**config.mk**
```make
export PLATFORM = asap7
export DESIGN_NAME = boot_loader
export DESIGN_NICKNAME = d
export VERILOG_FILES = /design/src/rtl/boot_loader.sv
export SDC_FILE = /design/constraint.sdc
export NUM_CORES = 1
export LEC_CHECK = 0
export ABC_AREA = 1
export ABC_CLOCK_PERIOD_IN_PS = 240
export BUFFER_PORTS_ARGS = -buffer_cell BUFx2_ASAP7_75t_R
export CAP_MARGIN = 20
export CORE_MARGIN = 0.5
export CORE_UTILIZATION = 40
export CORNER = BC
export CTS_BUF_LIST = BUFx4_ASAP7_75t_R
export DETAILED_ROUTE_END_ITERATION = 7
export MAX_ROUTING_LAYER = M5
export PLACE_DENSITY = 0.69
export SLEW_MARGIN = 10
export SYNTH_ARGS = -nofsm -noshare
export SYNTH_HDL_FRONTEND = slang
export SYNTH_SLANG_ARGS = --single-unit
```
**constraint.sdc**
```tcl
# times in ps, capacitances in fF
create_clock -name clk_i -period 240 [get_ports clk_i]
set_input_delay 12 -clock clk_i [delete_from_list [all_inputs] [get_ports clk_i]]
set_output_delay 12 -clock clk_i [all_outputs]
set_load 0.5 [all_outputs]
```
**src/rtl/boot_loader.sv**
```systemverilog
// boot_loader: receives a length-prefixed, XOR-checksummed program byte stream,
// writes it word by word into instruction memory and, once the checksum
// matches, releases the CPU from reset and starts it. Any framing error parks
// the block in ERR with the CPU held in reset.
module boot_loader #(
  parameter int unsigned DEPTH     = 256,
  parameter logic [31:0] BASE_ADDR = 32'h0000_0000
) (
  input  logic        clk_i,
  input  logic        rst_i,
  input  logic        rx_valid_i,
  input  logic [7:0]  rx_data_i,
  output logic        rx_ready_o,
  output logic        imem_we_o,
  output logic [31:0] imem_addr_o,
  output logic [31:0] imem_wdata_o,
  output logic        cpu_rst_n_o,
  output logic        start_o,
  output logic        done_o,
  output logic        err_o,
  output logic [15:0] words_o
);

  typedef enum logic [2:0] {
    S_LEN_HI = 3'd0,
    S_LEN_LO = 3'd1,
    S_DATA   = 3'd2,
    S_CSUM   = 3'd3,
    S_RUN    = 3'd4,
    S_ERR    = 3'd5
  } state_e;

  localparam logic [16:0] DEPTH_W = 17'(DEPTH);

  // Running frame checksum: XOR of every byte seen so far.
  function automatic logic [7:0] csum_upd(input logic [7:0] csum, input logic [7:0] b);
    return csum ^ b;
  endfunction

  state_e      state_q;
  logic [7:0]  len_hi_q;
  logic [15:0] words_q;
  logic [7:0]  csum_q;
  logic [23:0] asm_q;       // first three bytes of the word being assembled
  logic [1:0]  byte_cnt_q;  // byte position inside the current word
  logic [15:0] idx_q;       // index of the next word to write
  logic        imem_we_q;
  logic [31:0] imem_addr_q;
  logic [31:0] imem_wdata_q;
  logic        cpu_rst_n_q;
  logic        start_q;
  logic        done_q;
  logic        err_q;

  logic        rx_ready_s;
  logic        accept_s;
  logic [15:0] len_d;
  logic [31:0] word_d;
  logic [31:0] addr_d;
  logic        len_over_s;
  logic        last_word_s;

  // Byte intake is open in every state that still expects frame bytes.
  assign rx_ready_s  = (state_q == S_LEN_HI) || (state_q == S_LEN_LO) ||
                       (state_q == S_DATA)   || (state_q == S_CSUM);
  assign accept_s    = rx_valid_i && rx_ready_s;
  assign len_d       = {len_hi_q, rx_data_i};
  assign word_d      = {asm_q, rx_data_i};
  assign addr_d      = BASE_ADDR + {14'd0, idx_q, 2'b00};
  assign len_over_s  = ({1'b0, len_d} > DEPTH_W);
  assign last_word_s = ((idx_q + 16'd1) == words_q);

  // Frame FSM with registered memory-write and CPU-control outputs.
  always_ff @(posedge clk_i) begin
    if (!rst_i) begin
      state_q      <= S_LEN_HI;
      len_hi_q     <= 8'h00;
      words_q      <= 16'h0000;
      csum_q       <= 8'h00;
      asm_q        <= 24'h00_0000;
      byte_cnt_q   <= 2'd0;
      idx_q        <= 16'h0000;
      imem_we_q    <= 1'b0;
      imem_addr_q  <= 32'h0000_0000;
      imem_wdata_q <= 32'h0000_0000;
      cpu_rst_n_q  <= 1'b0;
      start_q      <= 1'b0;
      done_q       <= 1'b0;
      err_q        <= 1'b0;
    end else begin
      // The write strobe is a single-cycle pulse unless re-armed below.
      imem_we_q <= 1'b0;
      case (state_q)
        S_LEN_HI: begin
          if (accept_s) begin
            len_hi_q <= rx_data_i;
            csum_q   <= csum_upd(csum_q, rx_data_i);
            state_q  <= S_LEN_LO;
          end else begin
            state_q  <= S_LEN_HI;
          end
        end
        S_LEN_LO: begin
          if (accept_s) begin
            words_q <= len_d;
            csum_q  <= csum_upd(csum_q, rx_data_i);
            if (len_over_s) begin
              state_q <= S_ERR;
              err_q   <= 1'b1;
            end else if (len_d == 16'h0000) begin
              state_q <= S_CSUM;
            end else begin
              state_q <= S_DATA;
            end
          end else begin
            state_q <= S_LEN_LO;
          end
        end
        S_DATA: begin
          if (accept_s) begin
            csum_q <= csum_upd(csum_q, rx_data_i);
            if (byte_cnt_q == 2'd3) begin
              // Word complete: present it to memory on the following cycle.
              imem_we_q    <= 1'b1;
              imem_wdata_q <= word_d;
              imem_addr_q  <= addr_d;
              idx_q        <= idx_q + 16'd1;
              byte_cnt_q   <= 2'd0;
              asm_q        <= 24'h00_0000;
              if (last_word_s) begin
                state_q <= S_CSUM;
              end else begin
                state_q <= S_DATA;
              end
            end else begin
              asm_q      <= {asm_q[15:0], rx_data_i};
              byte_cnt_q <= byte_cnt_q + 2'd1;
              state_q    <= S_DATA;
            end
          end else begin
            state_q <= S_DATA;
          end
        end
        S_CSUM: begin
          if (accept_s) begin
            if (rx_data_i == csum_q) begin
              // Release and start the CPU in the same cycle.
              state_q     <= S_RUN;
              cpu_rst_n_q <= 1'b1;
              start_q     <= 1'b1;
              done_q      <= 1'b1;
            end else begin
              state_q <= S_ERR;
              err_q   <= 1'b1;
            end
          end else begin
            state_q <= S_CSUM;
          end
        end
        S_RUN: begin
          state_q <= S_RUN;
        end
        S_ERR: begin
          state_q <= S_ERR;
        end
        default: begin
          // Unreachable encoding: fail safe with the CPU held in reset.
          state_q     <= S_ERR;
          err_q       <= 1'b1;
          cpu_rst_n_q <= 1'b0;
          start_q     <= 1'b0;
          done_q      <= 1'b0;
        end
      endcase
    end
  end

  assign rx_ready_o   = rx_ready_s;
  assign imem_we_o    = imem_we_q;
  assign imem_addr_o  = imem_addr_q;
  assign imem_wdata_o = imem_wdata_q;
  assign cpu_rst_n_o  = cpu_rst_n_q;
  assign start_o      = start_q;
  assign done_o       = done_q;
  assign err_o        = err_q;
  assign words_o      = words_q;

endmodule

```
==> run summary, run 1 <==
Vias in the first global route -> 5121
All-Layer GR Usage -> 10.3%
Crit path max-delay family -> simple AND/OR/NAND/NOR gates
Final Hold Fails -> 0
RSZ-0062 raised after global routing -> no
ANT cells -> 0
DRC errors left -> 0
Reg-to-reg startpoint -> idx_q[3]
Die height -> 15.8 um
End of the worst hold path -> words_o[0]
Total CTS buffers -> 17
Synth Warn # -> 1
Power per cell area -> 16300 mW/mm^2
Drt first pass iters -> 4
Setup Skew -> 4.29 ps
Crit path required time -> 285 ps
Worst IR Drop VDD -> 0.00361 V
Most frequent CP cell -> NOR2x1
CTS Root Cell -> BUFx4
Top FF cell, synth -> DFFHQNx1
Buffers and inverters on the worst path -> 2
CTS max path bufs -> 2
Clock Sink Count -> 128
Synth Register Bits -> 128
Cell row count -> 54
Final setup fails -> 0
Post-synthesis async set-or-reset flop share -> 0%
Share of layout cells above drive strength 1 -> 31.9%
WP data arrival -> 272 ps
# resized after CTS -> 0
Gpl congestion -> 0.590
M3 WL -> 702 um
Mapped cell area -> 87.3 um^2
Clk slew on worst S/H paths -> 17 ps
Core Util, Final -> 46.6%
Clock latency on the worst-skew pair -> 55 ps
Worst r2r path cells -> 13
TritonCTS clock tree -> done
Via count -> 5785
Die W -> 15.8 um
Die area -> 249 um^2
Cells after synthesis -> 683
Final ANT Viol Nets -> 0
Slowest CP cell -> DFFHQNx1
R2r setup slk -> 13 ps
Largest net degree at the start of global routing -> 57
FILL cells -> 1128
Number of top-level pins -> 97
Wl on M2 -> 730 um
Core Region -> 214 um^2
WL per Instance -> 1.73 um
Worst path max stage delay -> 46 ps
Hold path start -> rx_data_i[0]
Avg Cell Area, Syn -> 0.128 um^2
CP Class -> reg -> reg
Max-cap violations -> 0
First-pass GRT wire length -> 2490 um
Htree depth -> 4
Area of the multi-input gates -> 39.5 um^2
HPWL after DPL -> 1110 um
Fmax achieved -> 4410 MHz
Register area share after synthesis -> 42.8%
# port buffers -> 80
M4 routed WL -> 102 um
Fin crit period -> 227 ps
Detailed Route WL -> 1580 um
DR top layer -> M5
CP Cell Sequence -> NOR2x1 > BUFx3 > INVx1 > NOR2x1 > NAND2x2 > NAND2x1 > AOI21x1 > NOR2x1 > NOR2x1 > NAND2x1 > NOR2x1 > NAND2x1 > AOI21x1
Slew @ Worst Pin -> 105 ps
Relative slew slack -> 67.3%
Cell variety after synth -> 30
Final Max Tran Viols -> 0
Hold Path Depth -> 4
Fin Setup TNS -> 0 ps
Seq. cell area -> 37.3 um^2
Initial Util -> 40.8%
P&R area growth vs syn -> 14.3%
NumNets Final -> 804
Leakage -> 0.0618 uW
Fin crit share -> 94.5%
Grt total ovfl -> 0
Iteration-0 DRC Markers -> 137
CP Launch Type -> flip-flop
Power, Total -> 1620 uW
Worst r2r dst -> state_q[0]
CP Max Fanout -> 5
Status -> finished clean
Vias/cell -> 6.33
Critical Path End Type -> flip-flop
Hold Crit Class -> in -> reg
## report_power, final
group	internal (uW)	switching (uW)	total (uW)
Clock	220	309	529
Combinational	106	116	222
Sequential	850	23.1	873
Total	1180	449	1620
## layout by cell type, fill, tap and decap left out
cell      instances
INVx1           149
DFFHQNx1        128
BUFx2           100
NAND2x1          72
AO22x1           55
NOR2x1           36
OA21x2           36
OA211x2          32
AOI21x1          29
BUFx3            23
BUFx4            20
TIELOx1          16
NAND3x1          15
AO21x1           14
XOR2x2           13
OAI21x1          11
AO32x1            8
AND3x1            7
AND2x2            6
INVx2             6
XNOR2x2           4
NAND2x2           4
AND4x1            4
INVx3             4
NOR3x1            2
NOR2x2            2
INVx4             2
BUFx6f            2
AND5x1            1
OR2x2             1
OA22x2            1
AOI221x1          1
XOR2x1            1
INVx5             1
## cell families after synthesis
family                 Yosys count  synth area share (%)
XOR/XNOR                        18                  3.32
buffers and inverters          199                  11.9
AND/OR/NAND/NOR                150                  17.0
flip-flops                     128                  42.8
other                            1                0.0501
AO/OA/AOI/OAI                  187                  25.0
## how the worst max path moves through the flow
stage              from          to  slack (ps)  cells past startpoint
3_3_place_gp   idx_q[5]  state_q[0]          14                     13
6_report       idx_q[3]  state_q[0]          13                     13
5_1_grt        idx_q[3]  state_q[0]           4                     13
2_1_floorplan  idx_q[1]  state_q[0]          16                     11
4_1_cts        idx_q[5]  state_q[0]          11                     12
3_5_place_dp   idx_q[5]  state_q[0]          11                     12
## what timing repair did
item / CTS / global route
setup buffers: 0 / 4
setup endpoints to repair: 0 / 1
hold buffers: 19 / 1
hold endpoints to repair: 39 / 1
## tightest hold or removal path, cell delays in order
cell	delay, ps
BUFx2	11
BUFx2	14
BUFx2	17
OA21x2	17
## metrics by stage
stage                     hold slack (ps)  setup WS [ps]  instances  cell area [um^2]
final                                3.15           13.1        914              99.7
after global routing                0.215           4.49        914              99.7
after CTS                           0.870           10.6        909              99.3
after detailed placement             36.5           11.1        858              95.0
after global placement               36.3           13.7        858              95.0
after floorplan                      16.4           15.7        698              87.9
## synthesized netlist by cell type, types with 2 or more instances
cell type,instances,area [um^2]
INVx1,149,6.52
DFFHQNx1,128,37.3
NAND2x1,72,6.30
AO22x1,55,7.22
BUFx2,47,3.43
NOR2x1,36,3.15
OA21x2,36,3.67
OA211x2,32,3.73
AOI21x1,29,3.38
NAND3x1,15,2.41
AO21x1,14,1.22
XOR2x2,13,2.08
OAI21x1,11,1.28
AO32x1,8,0.933
AND3x1,7,0.612
AND2x2,6,0.525
AND4x1,4,0.408
NAND2x2,4,0.583
XNOR2x2,4,0.642
NOR2x2,2,0.292
NOR3x1,2,0.321
## layer usage
| layer | vias up | track usage [%] |
|---|---|---|
| M1 | 2390 | - |
| M4 | 67 | 2.31 |
| M3 | 260 | 13.8 |
| M2 | 3068 | 20.4 |
| M5 | 0 | 2.44 |
| M6 | 0 | - |
| M7 | - | - |
## state kept, by name, indices dropped and copies added (netlist names)
name / cells
asm_q: 24
byte_cnt_q: 2
csum_q: 8
done_o: 1
err_o: 1
idx_q: 16
imem_addr_o: 16
imem_wdata_o: 32
imem_we_o: 1
len_hi_q: 8
state_q: 3
words_o: 16
## final cells by class
type                            instances  share of cell area, %
Multi-Input combinational cell        355                   39.6
Sequential cell                       128                   37.4
Timing Repair Buffer                  125                   9.62
Inverter                              150                   6.59
Tap cell                              108                   3.16
Clock buffer                           20                   2.05
Clock inverter                         12                  0.862
Tie cell                               16                  0.702
No activity file was read; power rests on OpenSTA's default activity.
==> run 2: changes to the inputs <==
--- a/config.mk
+++ b/config.mk
@@ -12,7 +12,6 @@
 export CORE_MARGIN = 0.5
 export CORE_UTILIZATION = 40
 export CORNER = BC
-export CTS_BUF_LIST = BUFx4_ASAP7_75t_R
 export DETAILED_ROUTE_END_ITERATION = 7
 export MAX_ROUTING_LAYER = M5
 export PLACE_DENSITY = 0.69
==> run summary, run 2 (synthesis gave the netlist of run 1 again) <==
Status -> finished clean
Relative slew slack -> 69.0%
NumNets Final -> 815
Initial Util -> 40.8%
CP Max Fanout -> 5
HPWL after DPL -> 1110 um
Final setup fails -> 0
DRC errors left -> 0
ANT cells -> 0
Clock latency on the worst-skew pair -> 61 ps
CP Launch Type -> flip-flop
Die height -> 15.8 um
Share of layout cells above drive strength 1 -> 32.8%
M4 routed WL -> 112 um
Clk slew on worst S/H paths -> 11 ps
Max reg flops -> 32
Die area -> 249 um^2
Final ANT Viol Nets -> 0
Max-cap violations -> 0
WL per Instance -> 1.74 um
All-Layer GR Usage -> 10.4%
# resized after CTS -> 0
Iteration-0 DRC Markers -> 95
Worst IR Drop VDD -> 0.00536 V
Critical path startpoint -> idx_q[3]
Final Max Tran Viols -> 0
Leakage -> 0.0658 uW
Via count -> 5864
Fmax achieved -> 4440 MHz
First-pass GRT wire length -> 2530 um
Gpl congestion -> 0.590
Vias in the first global route -> 5219
Most common cell after layout, fill and taps aside -> INVx1
Slowest CP cell -> DFFHQNx1
CTS Root Cell -> BUFx4
Hold path start -> rx_data_i[4]
Fin Setup TNS -> 0 ps
Most frequent cells in the layout -> INVx1, DFFHQNx1, BUFx2
Core Region -> 214 um^2
Largest net degree at the start of global routing -> 57
DP Area -> 95.0 um^2
Buffers and inverters on the worst path -> 2
Vias/cell -> 6.34
M3 WL -> 727 um
Hold Crit Class -> in -> reg
Slew @ Worst Pin -> 99.3 ps
Die W -> 15.8 um
CTS max path bufs -> 2
Finished Cell Area -> 103 um^2
Final setup margin -> 14.9 ps
Worst slack, placed -> 11.1 ps
WP data arrival -> 275 ps
Most frequent CP cell -> NOR2x1
Crit path required time -> 290 ps
FILL cells -> 1123
Grt total ovfl -> 0
Critical Path End Type -> flip-flop
Final Hold Fails -> 0
Fin crit share -> 93.8%
P&R area growth vs syn -> 18.5%
Cell row count -> 54
Clock Sink Count -> 128
Power, Total -> 2080 uW
Detailed Route WL -> 1610 um
CP Cell Sequence -> NOR2x1 > BUFx3 > INVx1 > NOR2x1 > NAND2x2 > NAND2x1 > AOI21x1 > NOR2x1 > NOR2x1 > NAND2x1 > NOR2x1 > NAND2x1 > AOI21x1
Power per cell area -> 20100 mW/mm^2
Crit path max-delay family -> simple AND/OR/NAND/NOR gates
Reg-to-reg startpoint -> idx_q[3]
CP Class -> reg -> reg
RSZ-0062 raised after global routing -> no
Total CTS buffers -> 17
Fin crit period -> 225 ps
Wl on M2 -> 725 um
Worst path max stage delay -> 45 ps
TritonCTS clock tree -> done
Number of top-level pins -> 97
Drt first pass iters -> 5
# port buffers -> 80
Setup Skew -> 3.65 ps
Htree depth -> 4
==> run 2: worst min-delay path, delay by kind of cell <==
kind	cells	cell delay, ps
buf+inv	3	43
compound gates	1	17
==> run 2: worst paths after layout <==
| kind | endpoint | slack [ps] | depth (start not counted) |
|---|---|---|---|
| hold / removal | imem_wdata_o[4] | 1 | 4 |
| setup / recovery | state_q[0] | 15 | 13 |
| hold reg to reg | err_o | 36 | 1 |
| setup reg to reg | state_q[0] | 15 | 13 |
==> run 2: final cells by class <==
| type | count | area (um^2) | area share (%) |
|---|---|---|---|
| inverter | 150 | 6.58 | 6.36 |
| clock inverter | 5 | 0.394 | 0.381 |
| sequential | 128 | 37.3 | 36.1 |
| timing repair buffer | 136 | 10.4 | 10.1 |
| clock buffer | 27 | 5.39 | 5.22 |
| tap | 108 | 3.15 | 3.04 |
| multi-input combinational | 355 | 39.5 | 38.2 |
| tie | 16 | 0.700 | 0.677 |
==> run 2: stage by stage <==
step | std cells | utilization, % | hold WS [ps]
global placement | 858 | 44.4 | 36.3
finish | 925 | 48.3 | 1.46
global route | 925 | 48.3 | 0.0714
detailed placement | 858 | 44.4 | 36.5
floorplan | 698 | - | 16.4
CTS | 921 | 48.1 | 0.0256
==> run 2: power by group <==
part	internal, uW	switching, uW	leakage (uW)
clock	633	339	0.00539
combinational	108	117	0.0394
sequential	855	23.1	0.0210
==> run 2: timing repair <==
| item | in CTS | in global routing |
|---|---|---|
| hold buffers | 31 | 0 |
| setup buffers | 0 | 4 |
| setup endpoints to repair | 0 | 1 |
| endpoints found under the hold margin | 45 | 0 |
==> run 2: routing by layer <==
metal | GRT usage [%] | share of wire (%) | up-vias
M1 | - | - | 2412
M2 | 20.5 | 45 | 3121
M3 | 14.3 | 45 | 262
M4 | 2.32 | 6.9 | 69
M5 | 2.29 | 2.9 | 0
M6 | - | 0 | 0
M7 | - | 0 | -
==> run 3: changes to the inputs <==
--- a/config.mk
+++ b/config.mk
@@ -13,6 +13,7 @@
 export CORE_UTILIZATION = 40
 export CORNER = BC
 export DETAILED_ROUTE_END_ITERATION = 7
+export HOLD_SLACK_MARGIN = 5.0
 export MAX_ROUTING_LAYER = M5
 export PLACE_DENSITY = 0.69
 export SLEW_MARGIN = 10
==> run summary, run 3 (synthesis gave the netlist of run 1 again) <==
Fin Setup TNS -> 0 ps
NumNets Final -> 827
Initial Util -> 40.8%
Critical Path End Type -> flip-flop
R2r setup slk -> 13 ps
Final setup fails -> 0
Grt total ovfl -> 0
Hold Crit Class -> in -> reg
Buffers and inverters on the worst path -> 3
RSZ-0062 raised after global routing -> no
Dpl cells -> 858
Clock Sink Count -> 128
Final setup margin -> 13.4 ps
Via count -> 5918
Iteration-0 DRC Markers -> 106
Leakage -> 0.0665 uW
All-Layer GR Usage -> 10.4%
DP Area -> 95.0 um^2
Fmax achieved -> 4410 MHz
P&R area growth vs syn -> 19.5%
Hold Path Depth -> 3
Max reg flops -> 32
Final Max Tran Viols -> 0
ANT cells -> 0
Cell row count -> 54
Final Hold Fails -> 0
WP data arrival -> 282 ps
CP Cell Sequence -> INVx1 > NAND2x1 > NOR2x1 > AND2x2 > NOR2x1 > BUFx6f > AO22x1 > BUFx2
Detailed Route WL -> 1620 um
CP Max Fanout -> 56
CP Class -> reg -> reg
Die height -> 15.8 um
Slowest CP cell -> DFFHQNx1
DRC errors left -> 0
Clock latency on the worst-skew pair -> 61 ps
Worst path max stage delay -> 51 ps
Worst slack, placed -> 11.1 ps
First-pass GRT wire length -> 2540 um
Most frequent CP cell -> NOR2x1
Power per cell area -> 19900 mW/mm^2
TritonCTS clock tree -> done
CTS max path bufs -> 2
Relative slew slack -> 69.0%
Clk slew on worst S/H paths -> 12 ps
Slew @ Worst Pin -> 99.1 ps
Core Region -> 214 um^2
Total CTS buffers -> 17
Crit path required time -> 295 ps
Drt first pass iters -> 5
Die area -> 249 um^2
Number of top-level pins -> 97
Most frequent cells in the layout -> INVx1, DFFHQNx1, BUFx2
Final ANT Viol Nets -> 0
# resized after CTS -> 0
# port buffers -> 80
Crit path max-delay family -> simple AND/OR/NAND/NOR gates
CTS Root Cell -> BUFx4
HPWL after DPL -> 1110 um
Hold path start -> rst_i
End of the worst hold path -> state_q[2]
Worst r2r path cells -> 8
Htree depth -> 4
Vias/cell -> 6.32
Most common cell after layout, fill and taps aside -> INVx1
Max-cap violations -> 0
Gpl congestion -> 0.590
Share of layout cells above drive strength 1 -> 33.8%
CP Launch Type -> flip-flop
Worst r2r dst -> imem_wdata_o[7]
Finished Cell Area -> 104 um^2
Setup Skew -> 3.62 ps
WL per Instance -> 1.73 um
Status -> finished clean
Fin crit share -> 94.4%
Reg-to-reg startpoint -> state_q[1]
Vias in the first global route -> 5256
Layout Cells excl Fill -> 937
Die W -> 15.8 um
Worst IR Drop VDD -> 0.00536 V
Fin crit period -> 227 ps
Largest net degree at the start of global routing -> 57
run 3: cell count changes in the layout (fill, tap and decap cells not counted):
cell   delta
BUFx2    +12
run 3: worst register-to-register path: stages (launching register included):
cell and delay [ps]:
DFFHQNx1 51, INVx1 17, NAND2x1 12, NOR2x1 21, AND2x2 22, NOR2x1 11
BUFx6f 21, AO22x1 53, BUFx2 14
run 3: repair_timing:
item / CTS / global route
hold endpoints to repair: 47 / 0
setup buffers: 0 / 4
hold buffers: 43 / 0
endpoints found under the setup margin: 0 / 1
run 3: power breakdown:
part | internal (uW) | total [uW] | switching [uW]
registers | 855 | 878 | 23.1
logic | 112 | 230 | 118
clock network | 633 | 972 | 339
total | 1600 | 2080 | 480
run 3: worst max-delay path by stage:
stage,start,to,cells past startpoint
finish,state_q[1],imem_wdata_o[7],8
global route,idx_q[3],state_q[0],13
CTS,idx_q[5],state_q[0],12
detailed placement,idx_q[5],state_q[0],12
global placement,idx_q[5],state_q[0],13
floorplan,idx_q[1],state_q[0],11
run 3: per-stage QoR:
| stage | power (uW) | hold WS [ps] | utilization, % |
|---|---|---|---|
| after detailed placement | 1120 | 36.5 | 44.4 |
| after floorplan | 1080 | 16.4 | - |
| after global placement | 1120 | 36.3 | 44.4 |
| after CTS | 2090 | 8.24 | 48.5 |
| final | 2080 | 7.60 | 48.7 |
| after global routing | 2130 | 8.37 | 48.7 |
run 3: per-layer routing:
| metal | wire (um) | vias up | track usage [%] |
|---|---|---|---|
| M7 | 0 | - | - |
| M6 | 0 | 0 | - |
| M5 | 47 | 0 | 2.29 |
| M4 | 111 | 71 | 2.29 |
| M3 | 729 | 253 | 14.3 |
| M2 | 736 | 3158 | 20.7 |
| M1 | - | 2436 | - |
run 3: final cells by class:
type,count,area (um^2)
fillers,1123,110
multi-input cells,355,39.5
flip-flops and latches,128,37.3
repair buffers,148,11.3
inverters,150,6.58
clock buffers,27,5.39
well taps,108,3.15
tie cells,16,0.700
clock inverters,5,0.394
